[config.mk]
export PLATFORM = ihp-sg13g2
export DESIGN_NAME = fifo72_xgmii_tx_flat
export DESIGN_NICKNAME = d
export VERILOG_FILES = /design/src/rtl/fifo72_xgmii_tx_if.sv /design/src/rtl/fifo72_xgmii_tx.sv /design/src/flat_wrapper.sv
export SDC_FILE = /design/constraint.sdc
export NUM_CORES = 1
export LEC_CHECK = 0
export ABC_CLOCK_PERIOD_IN_PS = 2220
export BUFFER_PORTS_ARGS = -buffer_cell sg13g2_buf_2
export CAP_MARGIN = 20
export CORE_UTILIZATION = 52
export DETAILED_ROUTE_END_ITERATION = 12
export PLACE_DENSITY = 0.8
export SKIP_CTS_REPAIR_TIMING = 1
export SLEW_MARGIN = 40
export SYNTH_ARGS = -nofsm -noshare
export SYNTH_HDL_FRONTEND = slang
export SYNTH_SLANG_ARGS = --single-unit
export TNS_END_PERCENT = 100
[constraint.sdc]
create_clock -name sys_clk -period 2.22 [get_ports sys_clk]
set_clock_uncertainty 0.05 [all_clocks]
set_input_delay 0.666 -clock sys_clk [delete_from_list [all_inputs] [get_ports sys_clk]]
set_output_delay 0.666 -clock sys_clk [all_outputs]
set_load 0.02 [all_outputs]
[src/rtl/fifo72_xgmii_tx_if.sv]
// fifo72_xgmii_tx_if: first-word-fall-through FIFO read port carrying 72-bit {txc,txd} words
interface fifo72_xgmii_tx_if;
    logic [71:0] dout;
    logic        empty;
    logic        rd_en;
    modport master (output dout, output empty, input rd_en);
    modport slave (input dout, input empty, output rd_en);
endinterface

[src/rtl/fifo72_xgmii_tx.sv]
// fifo72_xgmii_tx: pops {txc,txd} words from a FWFT FIFO onto XGMII TX with idle fill,
// inter-packet gap, out-of-frame drop and underrun abort.
module fifo72_xgmii_tx #(
    parameter int IPG_WORDS = 2,
    parameter int CNT_WIDTH = 32
) (
    input  logic                 sys_clk,
    input  logic                 sys_rst,
    fifo72_xgmii_tx_if.slave     fifo,
    output logic [63:0]          xgmii_txd,
    output logic [7:0]           xgmii_txc,
    output logic                 tx_busy,
    output logic [CNT_WIDTH-1:0] tx_frames,
    output logic [CNT_WIDTH-1:0] tx_underruns,
    output logic [CNT_WIDTH-1:0] tx_drops
);
    localparam logic [71:0] IDLE_W = {8'hFF, 64'h0707070707070707};
    localparam logic [71:0] ERR_W = {8'hFF, 64'hFEFEFEFEFEFEFEFE};
    localparam logic [3:0] GAP_INIT = 4'(IPG_WORDS);
    localparam logic [CNT_WIDTH-1:0] ONE = {{(CNT_WIDTH-1){1'b0}}, 1'b1};
    typedef enum logic [1:0] {S_IDLE, S_SEND, S_DRAIN, S_IPG} state_t;
    state_t      state, state_n;
    logic [3:0]  gap, gap_n;
    logic [71:0] word_n;
    logic        is_start, is_term, inc_frame, inc_under, inc_drop;
    assign is_start = fifo.dout[64] && fifo.dout[7:0] == 8'hFD - 8'h02;
    assign tx_busy = state == S_SEND || state == S_DRAIN;
    // a term word may place its FD in any control lane
    always_comb begin
        is_term = 1'b0;
        for (int i = 0; i < 8; i++)
            is_term = is_term | (fifo.dout[64+i] && fifo.dout[8*i +: 8] == 8'hFD);
    end
    always_comb begin
        state_n = state;
        gap_n = gap;
        word_n = IDLE_W;
        fifo.rd_en = 1'b0;
        inc_frame = 1'b0;
        inc_under = 1'b0;
        inc_drop = 1'b0;
        case (state)
            S_IDLE: if (!fifo.empty) begin
                fifo.rd_en = 1'b1;
                word_n = is_start ? fifo.dout : IDLE_W;
                state_n = is_start ? S_SEND : S_IDLE;
                inc_drop = !is_start;
            end
            S_SEND: if (!fifo.empty) begin
                fifo.rd_en = 1'b1;
                word_n = fifo.dout;
                inc_frame = is_term;
                gap_n = is_term ? GAP_INIT : gap;
                state_n = is_term ? S_IPG : S_SEND;
            end else begin
                word_n = ERR_W;
                inc_under = 1'b1;
                state_n = S_DRAIN;
            end
            S_DRAIN: if (!fifo.empty) begin
                fifo.rd_en = 1'b1;
                gap_n = is_term ? GAP_INIT : gap;
                state_n = is_term ? S_IPG : S_DRAIN;
            end
            default: begin
                gap_n = gap - 4'd1;
                state_n = gap == 4'd1 ? S_IDLE : S_IPG;
            end
        endcase
    end
    always_ff @(posedge sys_clk or negedge sys_rst) begin
        if (!sys_rst) begin
            state <= S_IPG;
            gap <= GAP_INIT;
            {xgmii_txc, xgmii_txd} <= IDLE_W;
            tx_frames <= '0;
            tx_underruns <= '0;
            tx_drops <= '0;
        end else begin
            state <= state_n;
            gap <= gap_n;
            {xgmii_txc, xgmii_txd} <= word_n;
            if (inc_frame) tx_frames <= tx_frames + ONE;
            if (inc_under) tx_underruns <= tx_underruns + ONE;
            if (inc_drop) tx_drops <= tx_drops + ONE;
        end
    end
endmodule

[src/flat_wrapper.sv]
// flat-port wrapper written by rule: the top's interface ports become plain ports
module fifo72_xgmii_tx_flat 
#(
    parameter int IPG_WORDS = 2,
    parameter int CNT_WIDTH = 32
)
  (sys_clk, sys_rst, xgmii_txd, xgmii_txc, tx_busy, tx_frames, tx_underruns, tx_drops, fifo_dout, fifo_empty, fifo_rd_en);
  fifo72_xgmii_tx_if fifo_i ();
  input  logic sys_clk;
  input  logic sys_rst;
  output logic [63:0] xgmii_txd;
  output logic [7:0] xgmii_txc;
  output logic tx_busy;
  output logic [CNT_WIDTH-1:0] tx_frames;
  output logic [CNT_WIDTH-1:0] tx_underruns;
  output logic [CNT_WIDTH-1:0] tx_drops;
  input wire logic [$bits(fifo_i.dout)-1:0] fifo_dout;
  input wire logic [$bits(fifo_i.empty)-1:0] fifo_empty;
  output wire logic [$bits(fifo_i.rd_en)-1:0] fifo_rd_en;
  assign fifo_i.dout = fifo_dout;
  assign fifo_i.empty = fifo_empty;
  assign fifo_rd_en = fifo_i.rd_en;
  fifo72_xgmii_tx #(.IPG_WORDS(IPG_WORDS), .CNT_WIDTH(CNT_WIDTH)) u_core (.sys_clk(sys_clk), .sys_rst(sys_rst), .fifo(fifo_i), .xgmii_txd(xgmii_txd), .xgmii_txc(xgmii_txc), .tx_busy(tx_busy), .tx_frames(tx_frames), .tx_underruns(tx_underruns), .tx_drops(tx_drops));
endmodule
==> run metrics, run 1 <==
Post-Layout Cell Count=1,036; num rows=42; clk root buf=sg13g2_buf_8; sequential share of the synthesized area=63.33%; clock sink count=174; clock network power share=40.3%; Sum Neg Setup Slack=0 ns; height of the chip=195.9 um; initial antenna violation count=0; worst-skew pair later-pin latency=0.38 ns; post-route minimum period=1.912 ns; Critical Path Start Type=flip-flop; synthesis warning total=1; number of buffers inserted during clock tree synthesis=49; flip-flop and latch count after synthesis=174; critical path endpoint category=output pin; fraction of layout instances using a drive strength above 1=29.63%; Core Box Area=25,450 um2; post-DP HPWL=23,020 um; part of the total power dissipated in combinational logic=4.2%; total leakage power=626.9 nW; total routing usage reported by global routing=10.04%; Slew Limit Headroom=79.77%; critical path class=flip-flop to output pin; count of antenna-violating nets left after detailed routing=0; die footprint=38,370 um2; H-tree levels=5; part of the power in registers=55.5%; max-cap violations=0; maximum frequency from static timing analysis=523.0 MHz; Power Internal=6.615 mW; highest fanout seen on the critical path=7; Final Hold Violating Endpoints=0; required time reported for the critical path endpoint=1.50 ns; Distinct cells, synth=30; wire length of the first global-routing pass=44,110 um; synth-to-layout area growth=30.40%; total of endpoints with negative setup slack in the final report=0; vias after detailed routing=5,789; final-layout worst hold slack=0.2308 ns; largest net degree at the start of global routing=17; Post-Synthesis Mean Instance Area=19.53 um2; Mapped Area=13,460 um2; Final Max Tran Viols=0; peak ir drop on the vdd network=12.38 mV; clock tree buffer depth=3; remaining design rule violation count=0; Die Width=195.9 um; Tapcell Cnt=0; critical path data arrival time=1.20 ns; placed instance count=973; number of global-route vias before repair=6,094; number of buffer cells added on primary ports=244; fill cell instance count of the final layout=1,143; global route total overflow=0; path class of the lowest-slack min-delay path=flip-flop to flip-flop; net count after synthesis=764; number of vias per cell after detailed routing=5.588; Power Density=448.7 nW/um2; Syn Inst Count=689; Reg clk slew, reported paths=0.03 ns; detail-routed net length per standard cell=27.96 um; unrepaired setup endpoints after global routing=false; post-layout net count=1,099; clock tree from TritonCTS=built; pins over their fanout limit=1; power dissipated by switching net loads=1.260 mW; DR iter-0 viols=258; TritonRoute pass-1 iters=4; routability congestion estimate from global placement=0.5839; violations in the final reports=fanout limit; ports placed on the boundary=245; drt total wl=28,970 um; Switching Share=15.99%; effective utilization at floorplan=52.88%; fraction of the cycle the final worst path needs=86.12%; Antenna diodes=0; status=complete, but fails checks; slew at the pin with the worst max-slew slack=0.5074 ns
-- cell families after synthesis --
logic type,after synthesis,share of synthesized area (%)
AND/OR/NAND/NOR,243,16.57
flip-flops,174,63.33
buffers and inverters,111,5.136
XOR/XNOR,98,10.57
AO/OA/AOI/OAI,63,4.394
-- area by class of cell --
type | instances | area [um2] | area share, %
clock inverters | 14 | 76.20 | 0.4342
repair buffers | 312 | 2751 | 15.67
clock buffers | 49 | 1504 | 8.570
inverters | 83 | 451.8 | 2.574
flip-flops and latches | 174 | 8524 | 48.57
multi-input cells | 404 | 4244 | 24.18
-- cell usage in the layout, fill, tap and decap left out, types with 10 or more instances in the layout --
master           netlist  layout
sg13g2_buf_2           3     250
sg13g2_dfrbpq_1      174     174
sg13g2_inv_1          83      97
sg13g2_xnor2_1        71      71
sg13g2_buf_1          22      60
sg13g2_nand2_1        51      51
sg13g2_nand3_1        48      48
sg13g2_nor2_1         45      45
sg13g2_a21oi_1        42      42
sg13g2_buf_8           1      35
sg13g2_xor2_1         27      27
sg13g2_nand4_1        24      24
sg13g2_o21ai_1        16      16
sg13g2_buf_16          0      16
sg13g2_nor4_1         15      15
sg13g2_nor3_1         13      13
sg13g2_nor2b_1        10      10
-- worst max-delay path, cell delays in order, from the launching register on --
cell and delay [ns]:
sg13g2_dfrbpq_1 0.23, sg13g2_buf_1 0.17, sg13g2_inv_1 0.14, sg13g2_nand2_1 0.08, sg13g2_nand2_1 0.07, sg13g2_buf_2 0.12
-- registers in the layout (all words and copies together) (netlist names) --
name / count
u_core.gap: 4
u_core.state: 2
u_core.tx_drops: 32
u_core.tx_frames: 32
u_core.tx_underruns: 32
u_core.xgmii_txc: 8
u_core.xgmii_txd: 64
-- final timing paths --
path | to | start | cells after the start | slack, ns
setup reg to reg | u_core.tx_frames[17] | u_core.state[0] | 8 | 0.56
min in group asynchronous | u_core.tx_frames[15] | sys_rst | 2 | 0.57
hold reg to reg | u_core.tx_frames[31] | u_core.tx_frames[31] | 1 | 0.23
hold / removal | u_core.tx_frames[31] | u_core.tx_frames[31] | 1 | 0.23
max in group asynchronous | u_core.xgmii_txd[35] | sys_rst | 4 | 1.06
setup / recovery | tx_busy | u_core.state[1] | 5 | 0.31
-- per-stage QoR --
stage | util, % | cell area [um2] | power [mW] | setup WS, ns
after detailed placement | 62.75 | 15970 | 4.739 | 0.05528
after CTS | 68.95 | 17550 | 7.908 | 0.3132
after global routing | 68.95 | 17550 | 8.084 | 0.1421
after global placement | 62.75 | 15970 | 4.732 | 0.1107
final | 68.95 | 17550 | 7.876 | 0.3081
after floorplan | - | 13460 | 4.539 | 0.1154
-- cell usage after synthesis --
cell type	instances	share of area (%)
sg13g2_o21ai_1	16	1.1
sg13g2_nand3b_1	3	0.28
sg13g2_nand2b_2	1	0.11
sg13g2_a221oi_1	2	0.22
sg13g2_or2_1	2	0.13
sg13g2_and4_1	6	0.65
sg13g2_buf_8	1	0.18
sg13g2_buf_2	3	0.20
sg13g2_xor2_1	27	2.9
sg13g2_inv_1	83	3.4
sg13g2_nand2b_1	3	0.20
sg13g2_nand3_1	48	3.2
sg13g2_a21o_1	2	0.19
sg13g2_xnor2_1	71	7.7
sg13g2_nand4_1	24	1.9
sg13g2_nor3_2	3	0.36
sg13g2_nor3_1	13	0.88
sg13g2_a22oi_1	1	0.081
sg13g2_nor2b_1	10	0.67
sg13g2_a21oi_1	42	2.8
sg13g2_buf_1	22	1.2
sg13g2_nand2_1	51	2.8
sg13g2_and3_1	6	0.57
sg13g2_or4_1	2	0.22
sg13g2_nor4_1	15	1.2
sg13g2_dfrbpq_1	174	63
sg13g2_and2_1	9	0.61
sg13g2_nor4_2	2	0.32
sg13g2_buf_4	2	0.22
sg13g2_nor2_1	45	2.4
-- power by group through the flow --
stage	Clock (mW)	Combinational [mW]	Sequential (mW)
global placement	0	0.325	4.41
global route	3.35	0.358	4.38
detailed placement	0	0.330	4.41
finish	3.17	0.329	4.37
CTS	3.20	0.332	4.37
floorplan	0	0.108	4.43
-- per-layer routing --
metal / track usage, % / routed length (um) / part of all wire [%] / vias to the layer above
Metal2: 24.63 / 15460 / 53 / 2630
Metal5: 0 / 0 / 0 / -
Metal1: - / - / - / 3073
Metal4: 0.4286 / 651 / 2.2 / 0
Metal3: 16.09 / 12860 / 44 / 86
Note: power is estimated with default switching activity, not from simulation.
==> inputs of run 2 (changes only) <==
CELL_PAD_IN_SITES_DETAIL_PLACEMENT = 0   (was not set)
CELL_PAD_IN_SITES_GLOBAL_PLACEMENT = 1   (was not set)
CORE_UTILIZATION = 41   (was 52)
PLACE_DENSITY = 0.79   (was 0.8)
==> run 2 against run 1 <==
  * The run still ends with fanout limit unresolved
  * Routed wire length is essentially flat
  * Die area grew 22%
  * Global-route usage shrank 1.7 points
  * Cell count grew 0.29%
  * Critical path depth grew 3
  * Combinational power is essentially flat
  * Worst hold slack lost 0.0059 ns
  * Critical path type is now input port to flip-flop
  * Largest cell class unchanged
  * Largest power group unchanged
==> run metrics, run 2 (synthesized netlist as in run 1, its figures left out) <==
fraction of layout instances using a drive strength above 1=29.84%; violations in the final reports=fanout limit; ports placed on the boundary=245; Final Hold Violating Endpoints=0; unrepaired setup endpoints after global routing=false; post-DP HPWL=23,210 um; fraction of the cycle the final worst path needs=86.51%; Tapcell Cnt=0; status=complete, but fails checks; startpoint of the worst register-to-register path=u_core.state[0]; die footprint=46,740 um2; R2R depth=8; Metal4 layer wire length in the routed design=292 um; Power Density=447.1 nW/um2; Core Box Area=32,060 um2; TritonRoute pass-1 iters=4; path class of the lowest-slack min-delay path=flip-flop to flip-flop; height of the chip=216.2 um; part of the power in registers=55.6%; remaining design rule violation count=0; Power Internal=6.615 mW; clock tree buffer depth=3; final total power=7.868 mW; top library cells by usage in the layout, fill and taps aside=sg13g2_buf_2, sg13g2_dfrbpq_1, sg13g2_inv_1; critical path data arrival time=2.12 ns; instance count along the most critical hold path=1; max-cap violations=0; clock tree from TritonCTS=built; top routing layer used=Metal4; post-layout net count=1,102; post-route minimum period=1.921 ns; Switching Share=15.91%; number of buffers inserted during clock tree synthesis=49; Metal2 wire length=15,590 um; Critical Path Start Type=input port; worst-skew pair later-pin latency=0.38 ns; num rows=47; Die Width=216.2 um; total leakage power=1021 nW; maximum frequency from static timing analysis=520.7 MHz; total of endpoints with negative setup slack in the final report=0; effective utilization at floorplan=41.98%; clock network power share=40.3%; routability congestion estimate from global placement=0.5732; critical path startpoint=fifo_dout[44]; delay of the slowest cell on the worst path=0.38 ns; number of vias per cell after detailed routing=5.487; wire length of the first global-routing pass=44,520 um; DR iter-0 viols=203; critical path's slowest cell=sg13g2_nor4_1; number of global-route vias before repair=6,189; commonest non-fill, non-tap cell in the layout=sg13g2_buf_2; vias after detailed routing=5,701; Worst Min Path Start=u_core.tx_drops[31]; synth-to-layout area growth=30.75%; Metal3 routed wirelength=13,080 um; power dissipated by switching net loads=1.252 mW; critical path endpoint category=flip-flop; global route total overflow=0; critical path class=input port to flip-flop; list of cells traversed by the critical path=buf_2 > nand4_1 > nor4_1 > nor4_1 > and2_1 > buf_4 > nor4_1 > xor2_1; flip-flop count of the largest register after layout=64; part of the total power dissipated in combinational logic=4.2%; detail-routed net length per standard cell=27.87 um; final std cell area, no fill=17,600 um2; Antenna diodes=0; fill cell instance count of the final layout=1,748; slew at the pin with the worst max-slew slack=0.7106 ns; peak ir drop on the vdd network=7.925 mV; pins over their fanout limit=1; post-place instance area=16,020 um2; required time reported for the critical path endpoint=2.42 ns; Final Max Tran Viols=0; Reg clk slew, reported paths=0.03 ns; total routing usage reported by global routing=8.320%; count of antenna-violating nets left after detailed routing=0; highest fanout seen on the critical path=8; Slew Limit Headroom=71.66%; clock sink count=174; largest net degree at the start of global routing=17; number of buffer cells added on primary ports=244; drt total wl=28,950 um; H-tree levels=5; dominant cell type by count on the critical path=sg13g2_nor4_1; clk root buf=sg13g2_buf_8; initial antenna violation count=0
[run 2: cell types whose count changed in the layout (fill, tap and decap cells not counted), sizes merged]
cell,previous run,this run
buf,361,364
[run 2: cell type report]
cell class                 count  area (um2)  share of cell area [%]
inverter                      83       451.8                   2.567
clock inverter                14       76.20                  0.4330
clock buffer                  49        1504                   8.547
multi-input combinational    404        4244                   24.12
sequential                   174        8524                   48.44
timing repair buffer         315        2798                   15.90
[run 2: critical path: cells and delay by family]
kind                      cells  cell delay, ns
xor gates and xnor gates      1            0.15
buffers and inverters         2            0.16
and+or+nand+nor               5            1.13
[run 2: metrics by stage]
step	worst slack (ns)	setup TNS, ns	hold WS [ns]	util, %	instances
final	0.2995	0	0.2249	54.88	1039
after detailed placement	-0.08898	-0.2311	0.2216	49.95	976
after floorplan	0.1154	0	0.2287	-	689
after global placement	-0.06589	-0.2352	0.2204	49.95	976
after CTS	0.3013	0	0.2286	54.88	1039
after global routing	0.1820	0	0.2350	54.88	1039
[run 2: path summary, 6_finish.rpt]
check                      slack, ns                      end
setup / recovery                0.30     u_core.tx_frames[20]
hold / removal                  0.22      u_core.tx_drops[31]
setup reg to reg                0.51     u_core.tx_frames[20]
hold reg to reg                 0.22      u_core.tx_drops[31]
max in group asynchronous       1.05     u_core.xgmii_txd[17]
min in group asynchronous       0.62  u_core.tx_underruns[11]
[run 2: power by group through the flow]
stage	combinational (mW)	clock, mW	sequential [mW]
detailed placement	0.334	0	4.41
floorplan	0.108	0	4.43
global route	0.364	3.36	4.38
global placement	0.332	0	4.41
finish	0.329	3.17	4.37
CTS	0.335	3.21	4.37
[run 2: routing by layer]
metal / GRT usage (%) / vias to the layer above
Metal1: - / 3086
Metal2: 20.26 / 2552
Metal3: 13.69 / 63
Metal4: 0 / 0
Metal5: 0 / -
==> inputs of run 3 (changes only) <==
CELL_PAD_IN_SITES_DETAIL_PLACEMENT = not set   (was 0)
CELL_PAD_IN_SITES_GLOBAL_PLACEMENT = not set   (was 1)
CORE_UTILIZATION = 52   (was 41)
MAX_ROUTING_LAYER = Metal4   (was not set)
PLACE_DENSITY = 0.8   (was 0.79)
==> run 3 against run 2 <==
  * The flow still finishes with violations (fanout limit)
  * Via count grew 1.7%
  * Fmax grew 0.47%
  * Worst hold slack gained 0.0062 ns
  * Global-route usage grew 5.6 points
  * Die area shrank 18%
  * Total power is essentially flat
  * Critical path type is now flip-flop to output pin
  * Critical endpoint is now tx_busy
  * Largest cell class unchanged
==> run metrics, run 3 (synthesized netlist as in run 1, its figures left out) <==
post-layout net count=1,099; vias after detailed routing=5,800; dominant cell type by count on the critical path=sg13g2_nand2_1; placed instance count=973; clock tree from TritonCTS=built; total leakage power=626.9 nW; number of buffers inserted during clock tree synthesis=49; total of endpoints with negative setup slack in the final report=0; Tapcell Cnt=0; drt total wl=28,970 um; post-route worst setup slack=0.3085 ns; top library cells by usage in the layout, fill and taps aside=sg13g2_buf_2, sg13g2_dfrbpq_1, sg13g2_inv_1; instance count along the most critical hold path=1; clk root buf=sg13g2_buf_8; clock tree buffer depth=3; list of cells traversed by the critical path=buf_1 > inv_1 > nand2_1 > nand2_1 > buf_2; max-cap violations=0; critical path class=flip-flop to output pin; effective utilization at floorplan=52.88%; initial antenna violation count=0; fraction of the core area covered by cells at the end of the flow=68.95%; Antenna diodes=0; number of global-route vias before repair=6,132; post-DP HPWL=23,020 um; number of buffer cells added on primary ports=244; synth-to-layout area growth=30.40%; detail-routed net length per standard cell=27.97 um; peak ir drop on the vdd network=12.36 mV; status=complete, but fails checks; FF-to-FF End=u_core.tx_frames[17]; routability congestion estimate from global placement=0.7330; final total power=7.875 mW; Die Width=195.9 um; clock network power share=40.3%; final-layout worst hold slack=0.2310 ns; path class of the lowest-slack min-delay path=flip-flop to flip-flop; Power Density=448.7 nW/um2; critical path buffer and inverter count=3; Core Box Area=25,450 um2; num rows=42; Reg clk slew, reported paths=0.03 ns; critical path startpoint=u_core.state[1]; part of the total power dissipated in combinational logic=4.2%; count of antenna-violating nets left after detailed routing=0; R2R depth=8; internal reg-to-reg setup slack=0.57 ns; H-tree levels=5; largest net degree at the start of global routing=17; critical path endpoint category=output pin; height of the chip=195.9 um; commonest non-fill, non-tap cell in the layout=sg13g2_buf_2; last element of the critical path=tx_busy; maximum frequency from static timing analysis=523.1 MHz; critical path's slowest cell=sg13g2_dfrbpq_1; highest fanout seen on the critical path=7; dominant delay contributor by cell family on the critical path=buffers and inverters; pre-CTS setup slack=0.05528 ns; die footprint=38,370 um2; count of cell instances traversed by the critical path=5; slew at the pin with the worst max-slew slack=0.4998 ns; Switching Share=15.99%; fraction of the cycle the final worst path needs=86.10%; DR iter-0 viols=245; Critical Path Start Type=flip-flop; Sum Neg Setup Slack=0 ns; TritonRoute pass-1 iters=4; delay of the slowest cell on the worst path=0.23 ns; worst-skew pair later-pin latency=0.38 ns; clock sink count=174; part of the power in registers=55.5%; Post-Layout Cell Count=1,036; startpoint of the worst register-to-register path=u_core.state[0]; global route total overflow=0; Final Max Tran Viols=0; required time reported for the critical path endpoint=1.50 ns; unrepaired setup endpoints after global routing=false; total routing usage reported by global routing=13.94%; critical path data arrival time=1.20 ns; pins over their fanout limit=1; post-place instance area=15,970 um2; power dissipated by switching net loads=1.259 mW; violations in the final reports=fanout limit; flip-flop count of the largest register after layout=64; final std cell area, no fill=17,550 um2; fraction of layout instances using a drive strength above 1=29.63%; Final Hold Violating Endpoints=0; ports placed on the boundary=245; wire length of the first global-routing pass=44,180 um; Power Internal=6.615 mW; post-route minimum period=1.912 ns; number of vias per cell after detailed routing=5.598; Slew Limit Headroom=80.07%; remaining design rule violation count=0
-- run 3: final cells by class --
class / count / area, um2
sequential: 174 / 8524
fill: 1143 / 7902
multi-input combinational: 404 / 4244
timing repair buffer: 312 / 2751
clock buffer: 49 / 1504
inverter: 83 / 451.8
clock inverter: 14 / 76.20
-- run 3: worst reg2reg max path: stages, from the launching register on --
cell and delay (ns):
sg13g2_dfrbpq_1 0.20, sg13g2_buf_1 0.14, sg13g2_nand2b_2 0.20, sg13g2_nor3_2 0.10, sg13g2_and3_1 0.15, sg13g2_nand3_1 0.27, sg13g2_buf_1 0.17, sg13g2_nor3_1 0.11
sg13g2_xor2_1 0.12
-- run 3: how the worst min path moves through the flow --
stage                           endpoint            startpoint  slack (ns)
floorplan                  u_core.gap[2]         u_core.gap[2]        0.23
detailed placement   u_core.tx_drops[31]   u_core.tx_drops[31]        0.22
CTS                  u_core.tx_drops[31]   u_core.tx_drops[31]        0.24
global placement     u_core.tx_drops[31]   u_core.tx_drops[31]        0.22
global route        u_core.tx_frames[31]  u_core.tx_frames[31]        0.25
finish              u_core.tx_frames[31]  u_core.tx_frames[31]        0.23
-- run 3: per-layer routing --
metal | part of all wire [%] | routed length (um) | global-route usage [%]
Metal2 | 53 | 15360 | 24.68
Metal3 | 44 | 12860 | 16.07
Metal4 | 2.6 | 754 | 0.4286
Metal5 | 0 | 0 | -
-- run 3: power by group through the flow --
stage	Combinational, mW	Clock [mW]	Sequential, mW
after floorplan	0.108	0	4.43
after global placement	0.325	0	4.41
after detailed placement	0.330	0	4.41
after CTS	0.332	3.20	4.37
after global routing	0.358	3.35	4.38
final	0.330	3.17	4.37
